<file path="src/rtl/dla_pkg.sv">
// Shared definitions for the weight skew feeder.
// Holds the default geometry (element width, column count, buffer read latency),
// the ping-pong upper-half base address, the FSM state type and a helper that
// turns a requested row count into the last 7-bit row index.
package dla_pkg;

  localparam int unsigned DATA_WID = 16;
  localparam int unsigned COLS     = 8;
  localparam int unsigned RD_LAT   = 2;

  localparam logic [7:0] MID_ADDR = 8'h80;
  localparam logic [7:0] MAX_LEN  = 8'd128;

  typedef enum logic [1:0] {
    StIdle,
    StRead,
    StDrain,
    StDone
  } feed_state_e;

  // Last row index for a non-zero length; lengths above one half are clamped.
  function automatic logic [6:0] last_row(input logic [7:0] len);
    if (len > MAX_LEN) begin
      return 7'd127;
    end
    return 7'(len - 8'd1);
  endfunction

endpackage

</file>
<file path="src/rtl/wgt_skew_line.sv">
// Fixed-depth delay line for one weight lane, carrying a valid bit alongside data.
// Data is zeroed on entry when not valid, so the output word is 0 whenever out_vld is 0.
// Ports:
//   clock, rst_n       - clock, asynchronous active-low reset
//   en                 - advance enable; 0 freezes every stage
//   in_vld, in_data    - lane input
//   out_vld, out_data  - lane output, DEPTH cycles later
module wgt_skew_line #(
  parameter int unsigned DEPTH = 1,
  parameter int unsigned WID   = 16
) (
  input  logic           clock,
  input  logic           rst_n,
  input  logic           en,
  input  logic           in_vld,
  input  logic [WID-1:0] in_data,
  output logic           out_vld,
  output logic [WID-1:0] out_data
);

  logic [DEPTH-1:0] vld_q;
  logic [WID-1:0]   data_q [DEPTH];

  always_ff @(posedge clock or negedge rst_n) begin
    if (!rst_n) begin
      vld_q <= '0;
      for (int i = 0; i < int'(DEPTH); i++) begin
        data_q[i] <= '0;
      end
    end else if (en) begin
      vld_q[0]  <= in_vld;
      data_q[0] <= in_vld ? in_data : '0;
      for (int i = 1; i < int'(DEPTH); i++) begin
        vld_q[i]  <= vld_q[i-1];
        data_q[i] <= data_q[i-1];
      end
    end
  end

  assign out_vld  = vld_q[DEPTH-1];
  assign out_data = data_q[DEPTH-1];

endmodule

</file>
<file path="src/rtl/wgt_skew_feeder.sv">
// Streams one weight matrix out of a ping-pong weight buffer into a systolic array,
// skewing lane j by j extra cycles so each column reaches its PE column in step.
// Optional feature macro: WGT_FEED_STALL_EN adds the stall input and a skid buffer.
// Ports:
//   clock, rst_n                  - clock, asynchronous active-low reset
//   feed_start, bank_sel, feed_len - start request, buffer half, row count K
//   busy, done                    - feed in progress, one-cycle completion pulse
//   buf_rd_en, buf_rd_addr        - weight buffer read port (request side)
//   buf_rd_data                   - row data, valid RD_LAT cycles after a read
//   pe_wgt, pe_vld                - skewed lane data and per-lane valid
//   stall                         - array back-pressure (WGT_FEED_STALL_EN only)
module wgt_skew_feeder #(
  parameter int unsigned DATA_WID = dla_pkg::DATA_WID,
  parameter int unsigned COLS     = dla_pkg::COLS,
  parameter int unsigned RD_LAT   = dla_pkg::RD_LAT
) (
  input  logic                     clock,
  input  logic                     rst_n,
  input  logic                     feed_start,
  input  logic                     bank_sel,
  input  logic [7:0]               feed_len,
  output logic                     busy,
  output logic                     done,
  output logic                     buf_rd_en,
  output logic [7:0]               buf_rd_addr,
  input  logic [COLS*DATA_WID-1:0] buf_rd_data,
  output logic [COLS*DATA_WID-1:0] pe_wgt,
  output logic [COLS-1:0]          pe_vld
`ifdef WGT_FEED_STALL_EN
  ,
  input  logic                     stall
`endif
);

  import dla_pkg::*;

  localparam int unsigned ROW_W    = COLS * DATA_WID;
  localparam int unsigned DRAIN_LEN = RD_LAT + COLS;

  feed_state_e state_q;
  logic        busy_q, done_q, rd_en_q, bank_q;
  logic [6:0]  row_q, last_row_q;
  logic [7:0]  drain_q;
  logic        stall_w;

`ifdef WGT_FEED_STALL_EN
  assign stall_w = stall;
`else
  assign stall_w = 1'b0;
`endif

  // READ and DRAIN freeze under stall; IDLE and DONE keep moving so done stays one cycle.
  always_ff @(posedge clock or negedge rst_n) begin
    if (!rst_n) begin
      state_q    <= StIdle;
      busy_q     <= 1'b0;
      done_q     <= 1'b0;
      rd_en_q    <= 1'b0;
      bank_q     <= 1'b0;
      row_q      <= '0;
      last_row_q <= '0;
      drain_q    <= '0;
    end else if (!stall_w || state_q == StIdle || state_q == StDone) begin
      done_q <= 1'b0;
      unique case (state_q)
        StIdle: begin
          if (feed_start) begin
            bank_q <= bank_sel;
            row_q  <= '0;
            if (feed_len == 8'd0) begin
              state_q <= StDone;
              done_q  <= 1'b1;
            end else begin
              state_q    <= StRead;
              busy_q     <= 1'b1;
              rd_en_q    <= 1'b1;
              last_row_q <= last_row(feed_len);
            end
          end
        end
        StRead: begin
          if (row_q == last_row_q) begin
            state_q <= StDrain;
            rd_en_q <= 1'b0;
            drain_q <= '0;
          end else begin
            row_q <= row_q + 7'd1;
          end
        end
        StDrain: begin
          if (drain_q == 8'(DRAIN_LEN - 1)) begin
            state_q <= StDone;
            busy_q  <= 1'b0;
            done_q  <= 1'b1;
          end else begin
            drain_q <= drain_q + 8'd1;
          end
        end
        StDone: begin
          state_q <= StIdle;
        end
        default: begin
          state_q <= StIdle;
        end
      endcase
    end
  end

  assign busy        = busy_q;
  assign done        = done_q;
  assign buf_rd_en   = rd_en_q & ~stall_w;
  // Row index is 7 bits, so the address can never leave the selected half.
  assign buf_rd_addr = (bank_q ? MID_ADDR : 8'h00) | {1'b0, row_q};

  // Tracks issued reads through the buffer latency; keeps running under stall
  // because the buffer itself does not stop.
  logic [RD_LAT-1:0] rd_pipe_q;
  logic              arr_vld;

  always_ff @(posedge clock or negedge rst_n) begin
    if (!rst_n) begin
      rd_pipe_q <= '0;
    end else begin
      rd_pipe_q[0] <= buf_rd_en;
      for (int i = 1; i < int'(RD_LAT); i++) begin
        rd_pipe_q[i] <= rd_pipe_q[i-1];
      end
    end
  end

  assign arr_vld = rd_pipe_q[RD_LAT-1];

  logic [ROW_W-1:0] lane_in_data;
  logic             lane_in_vld;
  logic             lane_en;

`ifdef WGT_FEED_STALL_EN
  localparam int unsigned PTR_W = (RD_LAT > 1) ? $clog2(RD_LAT) : 1;
  localparam int unsigned CNT_W = $clog2(RD_LAT + 1);

  logic [ROW_W-1:0] skid_q [RD_LAT];
  logic [PTR_W-1:0] wr_ptr_q, rd_ptr_q;
  logic [CNT_W-1:0] skid_cnt_q;
  logic             skid_any, skid_push, skid_pop;

  // Once anything is queued, arrivals must queue behind it to keep row order.
  assign skid_any  = (skid_cnt_q != '0);
  assign skid_push = arr_vld & (stall | skid_any);
  assign skid_pop  = ~stall & skid_any;

  assign lane_en      = ~stall;
  assign lane_in_vld  = skid_any | arr_vld;
  assign lane_in_data = skid_any ? skid_q[rd_ptr_q] : buf_rd_data;

  always_ff @(posedge clock or negedge rst_n) begin
    if (!rst_n) begin
      for (int i = 0; i < int'(RD_LAT); i++) begin
        skid_q[i] <= '0;
      end
      wr_ptr_q   <= '0;
      rd_ptr_q   <= '0;
      skid_cnt_q <= '0;
    end else begin
      if (skid_push) begin
        skid_q[wr_ptr_q] <= buf_rd_data;
        wr_ptr_q <= (wr_ptr_q == PTR_W'(RD_LAT - 1)) ? '0 : wr_ptr_q + 1'b1;
      end
      if (skid_pop) begin
        rd_ptr_q <= (rd_ptr_q == PTR_W'(RD_LAT - 1)) ? '0 : rd_ptr_q + 1'b1;
      end
      skid_cnt_q <= skid_cnt_q + CNT_W'(skid_push) - CNT_W'(skid_pop);
    end
  end
`else
  assign lane_en      = 1'b1;
  assign lane_in_vld  = arr_vld;
  assign lane_in_data = buf_rd_data;
`endif

  // Lane j: one capture stage plus j skew stages.
  for (genvar j = 0; j < int'(COLS); j++) begin : g_lane
    wgt_skew_line #(
      .DEPTH (j + 1),
      .WID   (DATA_WID)
    ) u_line (
      .clock    (clock),
      .rst_n    (rst_n),
      .en       (lane_en),
      .in_vld   (lane_in_vld),
      .in_data  (lane_in_data[j*DATA_WID +: DATA_WID]),
      .out_vld  (pe_vld[j]),
      .out_data (pe_wgt[j*DATA_WID +: DATA_WID])
    );
  end

endmodule

</file>
<file path="config.mk">
export PLATFORM = asap7
export DESIGN_NAME = wgt_skew_feeder
export DESIGN_NICKNAME = d
export VERILOG_FILES = /design/src/rtl/dla_pkg.sv /design/src/rtl/wgt_skew_line.sv /design/src/rtl/wgt_skew_feeder.sv
export SDC_FILE = /design/constraint.sdc
export NUM_CORES = 1
export LEC_CHECK = 0
export ABC_AREA = 1
export BUFFER_PORTS_ARGS = -buffer_cell BUFx2_ASAP7_75t_R
export CAP_MARGIN = 20
export CORE_ASPECT_RATIO = 0.75
export CORE_UTILIZATION = 60
export CORNER = TC
export DETAILED_ROUTE_END_ITERATION = 8
export PLACE_DENSITY = 0.86
export REMOVE_ABC_BUFFERS = 1
export SLEW_MARGIN = 40
export SYNTH_ARGS = -nofsm -noshare
export SYNTH_HDL_FRONTEND = slang
export SYNTH_HIERARCHICAL = 1
export SYNTH_MINIMUM_KEEP_SIZE = 0
export SYNTH_SLANG_ARGS = --single-unit
</file>
<file path="constraint.sdc">
# times in ps, capacitances in fF
create_clock -name clock -period 630 [get_ports clock]
set_input_delay 63 -clock clock [delete_from_list [all_inputs] [get_ports clock]]
set_output_delay 63 -clock clock [all_outputs]
set_load 1 [all_outputs]
</file>
### Word level (Yosys, flattened, before mapping)

Index checks and enable logic that the tools add are counted.

* add/sub/neg operators: 3
* $lt $le $gt $ge: 1
* equal/unequal tests: 11
* multiplexer cells: 36
* bitwise logic cells: 2
* reduce and logical (&&, ||, !) cells: 12

Operator list (number)
* $mux 16: 8
* $mux 7: 4
* $mux 8: 3
* $pmux 8 s2: 1
* $pmux 7 s2: 1
* $ne 2x2->1 const B: 6
* $reduce_and 3->1: 4
* $mux 1: 11
* $add 8x1->8 const B: 1
* $eq 8x4->1 const B: 1
* $gt 8x8->1 const B: 1
* $logic_not 8->1: 1
* $mux 2: 4
* $or 8x7->8: 1
* $pmux 2 s4: 1
* $reduce_and 4->1: 2
* $add 7x1->7 const B: 1
* $eq 7x7->1: 1
* $sub 7x1->7 const B: 1
* $pmux 1 s2: 3
* $reduce_bool 2->1: 3
* $eq 2x2->1 const B: 2
* $eq 2x1->1 const B: 1
* $logic_not 2->1: 1
* 2 further kinds: 2

* flip-flop bits (word level): 642
* bits of input ports: 140
* output and inout bits: 147
* word-level logic and storage cells: 118

### Logic depth before layout (Yosys ltp)

Gate-level depths: netlist of the first run.

* depth in word-level cells: 6
* mapped depth: 8
* gate-level depth less buffers: 7

### Modules after synthesis

Netlist of the first run, hierarchy kept.

By module, submodules not included
* wgt_skew_line (g_lane[7].u_line): instances 1, cells an instance 556, area each 91.839 µm², seq. area each 51.555 µm²
* wgt_skew_line (g_lane[6].u_line): instances 1, cells an instance 499, area each 78.994 µm², seq. area each 45.111 µm²
* wgt_skew_line (g_lane[5].u_line): instances 1, cells an instance 430, area each 68.016 µm², seq. area each 38.666 µm²
* wgt_skew_line (g_lane[4].u_line): instances 1, cells an instance 372, area each 56.250 µm², seq. area each 32.222 µm²
* wgt_skew_line (g_lane[3].u_line): instances 1, cells an instance 303, area each 45.708 µm², seq. area each 25.777 µm²
* wgt_skew_line (g_lane[2].u_line): instances 1, cells an instance 231, area each 34.715 µm², seq. area each 19.333 µm²
* wgt_skew_feeder: instances 1, cells an instance 233, area each 31.872 µm², seq. area each 11.372 µm²
* wgt_skew_line (g_lane[1].u_line): instances 1, cells an instance 175, area each 24.174 µm², seq. area each 12.889 µm²
* wgt_skew_line (g_lane[0].u_line): instances 1, cells an instance 88, area each 11.839 µm², seq. area each 6.444 µm²

### Worst setup path after synthesis of the first run

OpenSTA, ideal clock, no wires.

* path kind: register to register
* start: register state_q[0]
* end: register rd_en_q
* library setup time: 26.9 ps
* arrival time: 241.5 ps
* data required time: 603.1 ps
* slack: 361.6 ps
* stages on the path, launching flop included: 8
* buffers on the path: 1
* period minus slack after synthesis: 268.4 ps
* path through: DFFASRHQNx1 > INVx4 > AND2x4 > INVx2 > AOI21x1 > BUFx6f > NOR2x1 > OAI21x1

* word-level cells in the longest chain between the ends: 3
* elaborated cells on any way between the ends: 8
* classes of those cells: eq/ne: 4; mux: 1; reduce/logical: 3

Ends and longest elaborated chain
* start, declared: line wgt_skew_feeder.sv:40 `feed_state_e state_q;`
* start signal, assigned: line wgt_skew_feeder.sv:55 `state_q <= StIdle;`
* start signal, assigned: line wgt_skew_feeder.sv:71 `state_q <= StDone;`
* start signal, assigned: line wgt_skew_feeder.sv:74 `state_q <= StRead;`
* $eq 2x1->1 or $logic_not 2->1 (tied branches): line wgt_skew_feeder.sv:65 `unique case (state_q)`
* $ne 2x2->1 (no line) or $reduce_bool 2->1 (tied branches)
* $reduce_and 4->1 (no line)
* end signal, assigned: line wgt_skew_feeder.sv:58 `rd_en_q <= 1'b0;`
* end signal, assigned: line wgt_skew_feeder.sv:76 `rd_en_q <= 1'b1;`
* end signal, assigned: line wgt_skew_feeder.sv:84 `rd_en_q <= 1'b0;`
* end, declared: line wgt_skew_feeder.sv:41 `logic busy_q, done_q, rd_en_q, bank_q;`

Parallel ways exist; a longest one is shown, timed or not.
A chain may end at the register's enable or synchronous reset.

### Worst setup path in the final report of the first run

* start: register state_q[1]
* end: register last_row_q[2]

* word-level cells in the longest chain between the ends: 2

Ends and longest elaborated chain
* $logic_not 2->1: line wgt_skew_feeder.sv:65
* $reduce_and 3->1 (no line)
* end signal, assigned: line wgt_skew_feeder.sv:77 `last_row_q <= last_row(feed_len);`
* end, declared: line wgt_skew_feeder.sv:42 `logic [6:0] row_q, last_row_q;`

Every way passes these cells.

==> flow_metrics.tcl, run 1 <==
set metrics [dict create \
    yosys-top-cells-area "DFFASRHQNx1 55%, OAI21x1 17%, NAND2x1 12%" \
    syn_area_per_cell_sq_um 0.154 \
    cts_sinks 642 \
    fin_util 0.693 \
    seqCellArea_sq_um 243 \
    slew_headroom -1.08 \
    first_iter_violations 753 \
    hold_violations 0 \
    p_leak_nw 324 \
    synth_ff_type "DFFASRHQNx1" \
    cp.buffers_inverters 0 \
    status "finished, violations left" \
    slew_violations 95 \
    powerDensity_mw_per_mm2 6390 \
    placeableCoreArea_sq_um 727 \
    worst_pin_slew_ps 664 \
    synthXorXnorAreaFrac 0.00589 \
    swShare 0.359 \
    wl_m4_microns 668 \
    m2_length_mm 2.53 \
    synth.top_cell.area_share 0.549 \
    intPower_mw 2.06 \
    seqPwrFrac 0.457 \
    multiInputGateArea_sq_um 146 \
    worstSkewPairLatency_ps 95 \
    synth-simple-area-share 0.148 \
    tns_ps 0 \
    grt_start_max_net_pins 140 \
    grt_usage 0.100 \
    clock-root-buffer "BUFx8" \
    ctsResizeCount 0 \
    cp_cell_sequence "NAND2x2 -> NOR2x1 -> NAND2x2 -> AOI21x1 -> AOI21x1" \
    wl_mm 6.98 \
    ant_nets 0 \
    max_freq_ghz 3.07 \
    skew_ps 10.3 \
    cp_top_family "simple AND/OR/NAND/NOR gates" \
    cp.required_ps 699 \
    synth_compound_area_frac 0.175 \
    cts_tree "built" \
    critical-path-max-stage-delay_ps 88 \
    async_flop_share 1.00 \
    synth-seq-area-share 0.549 \
    synth_comb_area_leader "compound AO/OA/AOI/OAI gates" \
    hpwl_mm 4.54 \
    ys_warn_count 40 \
    critical_path.max_fanout 11 \
    area_growth_syn_to_layout_pct 13.6 \
    layout.nets 3963 \
    p_sw_mw 1.15 \
    rsz0062_at_grt "false" \
    grt_pass1_vias 24000 \
    dr.pass1.iters 6 \
    grt_pass1_wl_mm 11.6 \
    ir_worst_vdd_mv 2.64 \
    die_width_microns 33.4 \
    arrival_ps 395 \
    cts_inserted_buffers 34 \
    p_comb_frac 0.273 \
    post-route-period-util 0.518 \
    routed-via-count 25700 \
    drive_gt1_frac 0.172 \
    fp.dieH_microns 25.5 \
    n_antenna_cell 0 \
    drc 0 \
    synthCells 2887 \
    hold_ws_ps 4.87 \
    clk_pin_slew_ps 19 \
    critPathSlowestCell "DFFASRHQNx1" \
    h-tree-depth 2 \
    cts_max_path_buffers 3 \
    fin_crit_ps 326 \
    cts_setup_buffers 0 \
    ios 287 \
    yosys.area.top_type "DFFASRHQNx1" \
    startpoint_type "flip-flop" \
    ys_seq_elements 642 \
    viasPerCell 6.31 \
    rows 86 \
    post_synth_num_cell_types 31 \
    cp-end-kind "flip-flop" \
    p_total_mw 3.22 \
    wl_m3_mm 3.55 \
    netlist_area_sq_um 443 \
    place_congestion 0.543 \
    hp-class "in -> reg" \
    synth_common_cells "642 x DFFASRHQNx1, 642 x OAI21x1, 596 x INVx1" \
    clockPowerShare 0.270 \
    hold_buffers 192 \
    violations "slew limit" \
    synthAdderAreaFrac 0 \
    nFillCells 3255 \
    setup-violations-final 0 \
    grt_remaining_overflow 0 \
    path_class "reg -> reg" \
    initial_core_util 0.610 \
    die-area_sq_um 853 \
    cap_violations 0 \
    portBuffers 286 \
    detail_route.wl_per_cell_microns 1.72 \
]
metrics by stage:
stage / std cells / worst slack, ps / area, sq um
floorplan: 3286 / 339 / 445
global placement: 3796 / 316 / 473
detailed placement: 3798 / 307 / 473
CTS: 4050 / 304 / 502
global route: 4063 / 289 / 504
finish: 4063 / 304 / 504
cell families (layout without fill, tap and decap cells):
family          count (synthesis)  in the layout
buf+inv                       851           1167
simple gates                  701            701
compound gates                668            668
flops                         642            642
xor+xnor                       16             16
other cells                     9            653
layout by cell type (no fill, tap or decap), types with 2 or more instances in the layout:
master,Yosys,layout
TIEHIx1,9,653
OAI21x1,642,642
DFFASRHQNx1,642,642
INVx1,596,595
NAND2x1,584,584
BUFx2,125,491
NAND2x2,59,59
BUFx16f,0,33
NOR2x1,22,22
AOI21x1,12,12
BUFx8,0,12
AND3x1,11,11
AO21x1,10,10
AND2x2,9,9
XOR2x2,9,9
NAND3x1,8,8
BUFx6f,34,7
INVx4,2,5
BUFx10,0,5
INVx3,3,5
NOR2x2,4,4
XNOR2x2,4,4
INVx2,2,3
OA21x2,3,3
XNOR2x1,3,3
INVx5,2,3
OR3x1,2,2
BUFx24,0,2
BUFx3,35,2
power groups by stage:
stage / sequential [mW] / combinational [mW] / clock (mW)
global route: 1.49 / 0.932 / 0.910
CTS: 1.47 / 0.864 / 0.877
detailed placement: 1.50 / 0.842 / 0
floorplan: 1.47 / 0.670 / 0
finish: 1.47 / 0.878 / 0.870
global placement: 1.49 / 0.823 / 0
state kept, by name, indices dropped and copies added (netlist names):
signal	count
bank_q	1
busy	1
done	1
drain_q	8
g_lane.u_line/data_q	448
g_lane.u_line/out_data	128
g_lane.u_line/out_vld	1
g_lane.u_line/vld_q	35
last_row_q	7
rd_en_q	1
rd_pipe_q	2
row_q	7
state_q	2
metal layers:
layer	global-route usage	vias to the layer above
M1	-	9728
M2	0.244	14300
M3	0.203	1377
M4	0.0263	234
M5	0.0210	2
M6	0	0
M7	0	-
area by class of cell:
| class | instances | area share |
|---|---|---|
| multi-input combinational | 1385 | 0.289 |
| tap | 216 | 0.0125 |
| tie | 653 | 0.0567 |
| timing repair buffer | 501 | 0.0758 |
| clock buffer | 52 | 0.0268 |
| clock inverter | 8 | 0.00234 |
| inverter | 606 | 0.0534 |
| sequential | 642 | 0.483 |
path summary, 6_finish.rpt:
path                                         from                                       end  slack [ps]  depth (start not counted)
setup / recovery           state_q[1]$_DFFE_PN0P_                 last_row_q[2]$_DFFE_PN0P_         304                          5
hold / removal                        feed_len[6]                 last_row_q[6]$_DFFE_PN0P_           5                          4
setup reg to reg           state_q[1]$_DFFE_PN0P_                 last_row_q[2]$_DFFE_PN0P_         304                          5
hold reg to reg            rd_pipe_q[0]$_DFF_PN0_                    rd_pipe_q[1]$_DFF_PN0_          47                          1
max in group asynchronous                   rst_n   g_lane[6].u_line/data_q[31]$_DFFE_PN0P_         416                          6
min in group asynchronous                   rst_n  g_lane[0].u_line/out_data[7]$_DFFE_PN0P_          16                          4
tightest hold or removal path, cell delays in order:
cell,delay [ps]
BUFx2,15
INVx1,10
AO21x1,17
AOI22x1,9
(Power assumes the default switching activity.)
==> run 2: changes to the inputs <==
CORE_UTILIZATION = 55   (was 60)
PLACE_DENSITY = 0.83   (was 0.86)
clock period = 265 ps   (was 630 ps; I/O delays follow)
==> run 2 against run 1 <==
  * The flow now finishes without violations
  * Worst setup slack worse by 300 ps
  * Hold slack gained 7.6 ps
  * Clock-buffer cell count is 3 lower
  * Global-route usage grew 0.10 points
  * Sequential power increased by 140%
  * Utilization down 2.5 points
  * Critical path type unchanged
  * Critical endpoint is now row_q[6]$_DFFE_PN0P_
==> flow_metrics.tcl, run 2 (synthesized netlist as in run 1, its figures left out) <==
set metrics [dict create \
    status "completed" \
    first_iter_violations 711 \
    worstSkewPairLatency_ps 93 \
    h-tree-depth 2 \
    grt_pass1_vias 26300 \
    m3_usage 0.220 \
    fin_crit_ps 260 \
    hpwl_mm 4.67 \
    arrival_ps 330 \
    rows 90 \
    final_common_cell "BUFx2" \
    die-area_sq_um 925 \
    clockPowerShare 0.257 \
    grt.m4_usage 0.0193 \
    swShare 0.360 \
    n_antenna_cell 0 \
    ios 287 \
    layout_common_cells "835 x BUFx2, 653 x TIEHIx1, 642 x OAI21x1, 642 x DFFASRHQNx1, 594 x INVx1" \
    worst_pin_slew_ps 194 \
    grt_start_max_net_pins 140 \
    cts_sinks 642 \
    ant_nets 0 \
    p_sw_mw 2.83 \
    setup-violations-final 0 \
    startpoint_type "flip-flop" \
    max_freq_ghz 3.85 \
    drc 0 \
    rsz0062_at_grt "true" \
    critical-path-max-stage-delay_ps 86 \
    fin_util 0.668 \
    drive_gt1_frac 0.245 \
    cp_cell_sequence "NAND2x2 -> NOR2x1 -> INVx1 -> NAND2x2 -> NAND2x2 -> NAND2x2" \
    clk_pin_slew_ps 19 \
    path_class "reg -> reg" \
    cts_max_path_buffers 3 \
    detail_route.wl_per_cell_microns 1.71 \
    critPathMostFrequentCell "NAND2x2" \
    cap_violations 0 \
    placeableCoreArea_sq_um 795 \
    die_width_microns 34.8 \
    powerDensity_mw_per_mm2 14800 \
    hp-class "in -> reg" \
    post-route-period-util 0.981 \
    intPower_mw 5.04 \
    hold_violations 0 \
    critical_path.max_fanout 7 \
    seqPwrFrac 0.443 \
    regMostFlops "g_lane.u_line/data_q" \
    p_leak_nw 354 \
    grt_usage 0.101 \
    fp.dieH_microns 26.6 \
    slew_violations 0 \
    gr-usage-m2 0.234 \
    top_usage_layer "M2" \
    initial_core_util 0.558 \
    dr.pass1.iters 4 \
    area_growth_syn_to_layout_pct 19.7 \
    clock-root-buffer "BUFx8" \
    cp-end-kind "flip-flop" \
    skew_ps 9.48 \
    hold_ws_ps 12.5 \
    place_congestion 0.540 \
    largest_register_ffs 448 \
    p_comb_frac 0.300 \
    grt_remaining_overflow 0 \
    grt_pass1_wl_mm 12.7 \
    wl_mm 7.61 \
    viasPerCell 6.17 \
    slew_headroom 0.395 \
    ir_worst_vdd_mv 10.6 \
    tns_ps 0 \
    cp.required_ps 335 \
    layout.nets 4333 \
    cts_tree "built" \
    cts_inserted_buffers 34 \
    critPathSlowestCell "DFFASRHQNx1" \
    routed-via-count 27400 \
    portBuffers 286 \
]
-- run 2: per-layer routing --
layer  part of all wire  vias to the layer above  wire length (microns)
M3                 0.53                     1499                   4030
M4                0.088                      288                    669
M1                    -                    10500                      -
M5                0.035                        2                    264
M7                    0                        -                      0
M2                 0.35                    15200                   2640
M6                    0                        2                      0
-- run 2: power groups by stage --
stage | clock network (mW) | registers [mW] | logic [mW]
final | 2.03 | 3.49 | 2.36
after global routing | 2.12 | 3.52 | 2.49
after CTS | 2.04 | 3.49 | 2.30
after detailed placement | 0 | 3.55 | 2.04
after global placement | 0 | 3.53 | 2.00
after floorplan | 0 | 3.50 | 1.59
-- run 2: layout make-up --
cell class | count | area (sq um)
inverter | 606 | 26.9
clock buffer | 49 | 12.7
tap | 226 | 6.59
tie | 653 | 28.6
fill | 3459 | 264
clock inverter | 11 | 1.44
multi-input combinational | 1385 | 146
timing repair buffer | 871 | 65.4
sequential | 642 | 243
-- run 2: worst max-delay path, delay by kind of cell (launching register included) --
kind,cells,cell delay [ps]
buffers and inverters,1,33
flip-flops,1,86
AND/OR/NAND/NOR,5,115
-- run 2: per-stage QoR --
stage / instance area (sq um) / power (mW) / instances / worst slack [ps]
6_report: 531 / 7.87 / 4443 / 4.94
5_1_grt: 531 / 8.13 / 4443 / -3.41
4_1_cts: 530 / 7.82 / 4435 / 0.730
3_5_place_dp: 476 / 5.58 / 3825 / -0.526
3_3_place_gp: 476 / 5.54 / 3825 / 2.68
2_1_floorplan: 445 / 5.09 / 3286 / -26.1
-- run 2: final timing paths --
path                                        start  slack (ps)                                       end  depth (start not counted)
setup / recovery           state_q[1]$_DFFE_PN0P_           5                      row_q[6]$_DFFE_PN0P_                          6
hold / removal                        feed_len[4]          12                            done$_DFF_PN0_                          6
setup reg to reg           state_q[1]$_DFFE_PN0P_           5                      row_q[6]$_DFFE_PN0P_                          6
hold reg to reg            rd_pipe_q[0]$_DFF_PN0_          46                    rd_pipe_q[1]$_DFF_PN0_                          1
max in group asynchronous                   rst_n         167  g_lane[7].u_line/data_q[126]$_DFFE_PN0P_                          5
min in group asynchronous                   rst_n          15   g_lane[2].u_line/data_q[30]$_DFFE_PN0P_                          5
-- run 2: repair_timing --
| item | CTS | global route |
|---|---|---|
| hold buffers | 547 | 0 |
| setup buffers | 3 | 8 |
| endpoints found under the hold margin | 206 | 0 |
| gates cloned | 0 | 0 |
| endpoints found under the setup margin | 4 | 21 |
| pin swaps | 0 | 2 |
| gates resized for setup | 1 | 2 |
==> run 3: changes to the inputs <==
BUFFER_PORTS_ARGS = -buffer_cell BUFx4_ASAP7_75t_R   (was -buffer_cell BUFx2_ASAP7_75t_R)
CORE_UTILIZATION = 56   (was 55)
CTS_BUF_LIST = BUFx8_ASAP7_75t_R   (was not set)
PLACE_DENSITY = 0.84   (was 0.83)
==> run 3 against run 2 <==
  * The flow now finishes with violations (slew limit)
  * Cell area is 0.45% higher
  * Via count is 1.2% lower
  * Critical path depth is 1 higher
  * Final cell count is 1.4% lower
  * Routed wire length hardly changed
  * Flip-flop and latch count stayed put
  * Global-route usage is 0.18 points higher
  * Die area is 1.7% lower
  * Utilization is 1.6 points higher
  * Critical path type unchanged
  * Largest cell class unchanged
==> flow_metrics.tcl, run 3 (synthesized netlist as in run 1, its figures left out) <==
set metrics [dict create \
    die-area_sq_um 910 \
    worst_pin_slew_ps 433 \
    rows 89 \
    slew_violations 77 \
    layout.nets 4251 \
    routed-via-count 27100 \
    max_freq_ghz 3.92 \
    grt_usage 0.103 \
    dr.pass1.iters 4 \
    hold_violations 0 \
    rsz0062_at_grt "false" \
    place_congestion 0.544 \
    first_iter_violations 666 \
    viasPerCell 6.19 \
    ios 287 \
    cts_max_path_buffers 3 \
    cp.required_ps 338 \
    wl_m3_mm 3.99 \
    layout_common_cells "653 x TIEHIx1, 642 x OAI21x1, 642 x DFFASRHQNx1" \
    cp_cell_sequence "INVx4 -> AND2x4 -> INVx2 -> AOI21x1 -> BUFx6f -> OAI21x1 -> NAND2x1" \
    critical-path-max-stage-delay_ps 81 \
    startpoint_type "flip-flop" \
    hpwl_mm 4.68 \
    cts_inserted_buffers 73 \
    fin_util 0.684 \
    cts_tree "built" \
    regMostFlops "g_lane.u_line/data_q" \
    m2_length_mm 2.59 \
    setup-violations-final 0 \
    r2r_end "drain_q[5]$_DFFE_PN0P_" \
    p_total_mw 7.98 \
    arrival_ps 328 \
    cp-end-kind "flip-flop" \
    drc 0 \
    hp-class "in -> reg" \
    hp-start "buf_rd_data[33]" \
    top_layer "M5" \
    largest_register_ffs 448 \
    drive_gt1_frac 0.229 \
    wl_m4_microns 716 \
    p_leak_nw 362 \
    status "finished, violations left" \
    initial_core_util 0.569 \
    die_width_microns 34.5 \
    path_class "reg -> reg" \
    grt_pass1_wl_mm 12.6 \
    powerDensity_mw_per_mm2 15000 \
    wl_mm 7.60 \
    worstSkewPairLatency_ps 92 \
    holdPathStages 6 \
    post-route-period-util 0.962 \
    cap_violations 0 \
    skew_ps 5.85 \
    violations "slew limit" \
    fp.dieH_microns 26.4 \
    ant_nets 0 \
    critical_path.max_fanout 12 \
    placeableCoreArea_sq_um 780 \
    fin_crit_ps 255 \
    clock-root-buffer "BUFx8" \
    clk_pin_slew_ps 15 \
    h-tree-depth 3 \
    slew_headroom -0.354 \
    n_antenna_cell 0 \
    area_growth_syn_to_layout_pct 20.3 \
    rr_worst_depth 7 \
    grt_pass1_vias 25800 \
    ff2ff_setup_slack_ps 10 \
    critPathSlowestCell "DFFASRHQNx1" \
    portBuffers 286 \
    ir_worst_vdd_mv 7.05 \
    r2r_start "state_q[0]$_DFFE_PN0P_" \
    final_common_cell "TIEHIx1" \
    grt_start_max_net_pins 140 \
    detail_route.wl_per_cell_microns 1.74 \
    holdPathEnd "g_lane[2].u_line/data_q[33]$_DFFE_PN0P_" \
    cts_sinks 642 \
    grt_remaining_overflow 0 \
]
## run 3: changes by cell type in the layout (fill, tap and decap cells not counted), sizes merged
| cell | change |
|---|---|
| CKINVDC | -1 |
| BUF | -81 |
| INV | +22 |
## run 3: repair_timing
action,CTS,global route
hold buffers,421,0
cloned,0,0
setup endpoints to repair,5,6
pin swaps,0,1
endpoints found under the hold margin,291,0
setup buffers,6,1
## run 3: worst max-delay path: cells and delay by family, from the launching register on
kind	cells	cell delay (ps)
AO/OA/AOI/OAI	2	34
buffers and inverters	3	69
flip-flops	1	81
AND/OR/NAND/NOR	2	48
## run 3: area by class of cell
class / instances / area, sq um
Fill cell: 3417 / 247
Sequential cell: 642 / 243
Multi-Input combinational cell: 1385 / 146
Timing Repair Buffer: 750 / 64.6
Tie cell: 653 / 28.6
Inverter: 606 / 27.0
Clock buffer: 89 / 15.6
Tap cell: 223 / 6.50
Clock inverter: 32 / 1.68
## run 3: power breakdown
group	switching (mW)	leakage [nW]	total, mW	internal, mW
sequential	0.419	98.5	3.49	3.07
combinational	1.38	241	2.34	0.955
clock	0.990	22.6	2.15	1.16
total	2.79	362	7.98	5.19
## run 3: per-layer routing
metal  vias to the layer above  track usage
M1                       10300            -
M2                       15000        0.238
M3                        1475        0.215
M4                         318       0.0259
M5                           0       0.0292
M6                           0            0
M7                           -            0
## run 3: per-stage QoR
step | instances | instance area [sq um] | setup slack, ps | setup TNS [ps] | hold WS, ps
floorplan | 3286 | 445 | -26.1 | -446 | 5.34
global placement | 3831 | 484 | 10.3 | 0 | 39.5
detailed placement | 3831 | 484 | 7.53 | 0 | 38.8
CTS | 4379 | 533 | 2.60 | 0 | 0.118
global route | 4380 | 533 | 1.41 | 0 | 0.837
finish | 4380 | 533 | 9.99 | 0 | 9.46
## run 3: worst max path at each step
stage,to,start,cells after the start,slack (ps)
6_report,drain_q[5]$_DFFE_PN0P_,state_q[0]$_DFFE_PN0P_,7,10
4_1_cts,buf_rd_addr[2],row_q[2]$_DFFE_PN0P_,3,3
3_5_place_dp,row_q[6]$_DFFE_PN0P_,state_q[0]$_DFFE_PN0P_,6,8
3_3_place_gp,row_q[6]$_DFFE_PN0P_,state_q[0]$_DFFE_PN0P_,6,10
2_1_floorplan,row_q[6]$_DFFE_PN0P_,state_q[1]$_DFFE_PN0P_,6,-26
5_1_grt,buf_rd_addr[1],row_q[1]$_DFFE_PN0P_,2,1
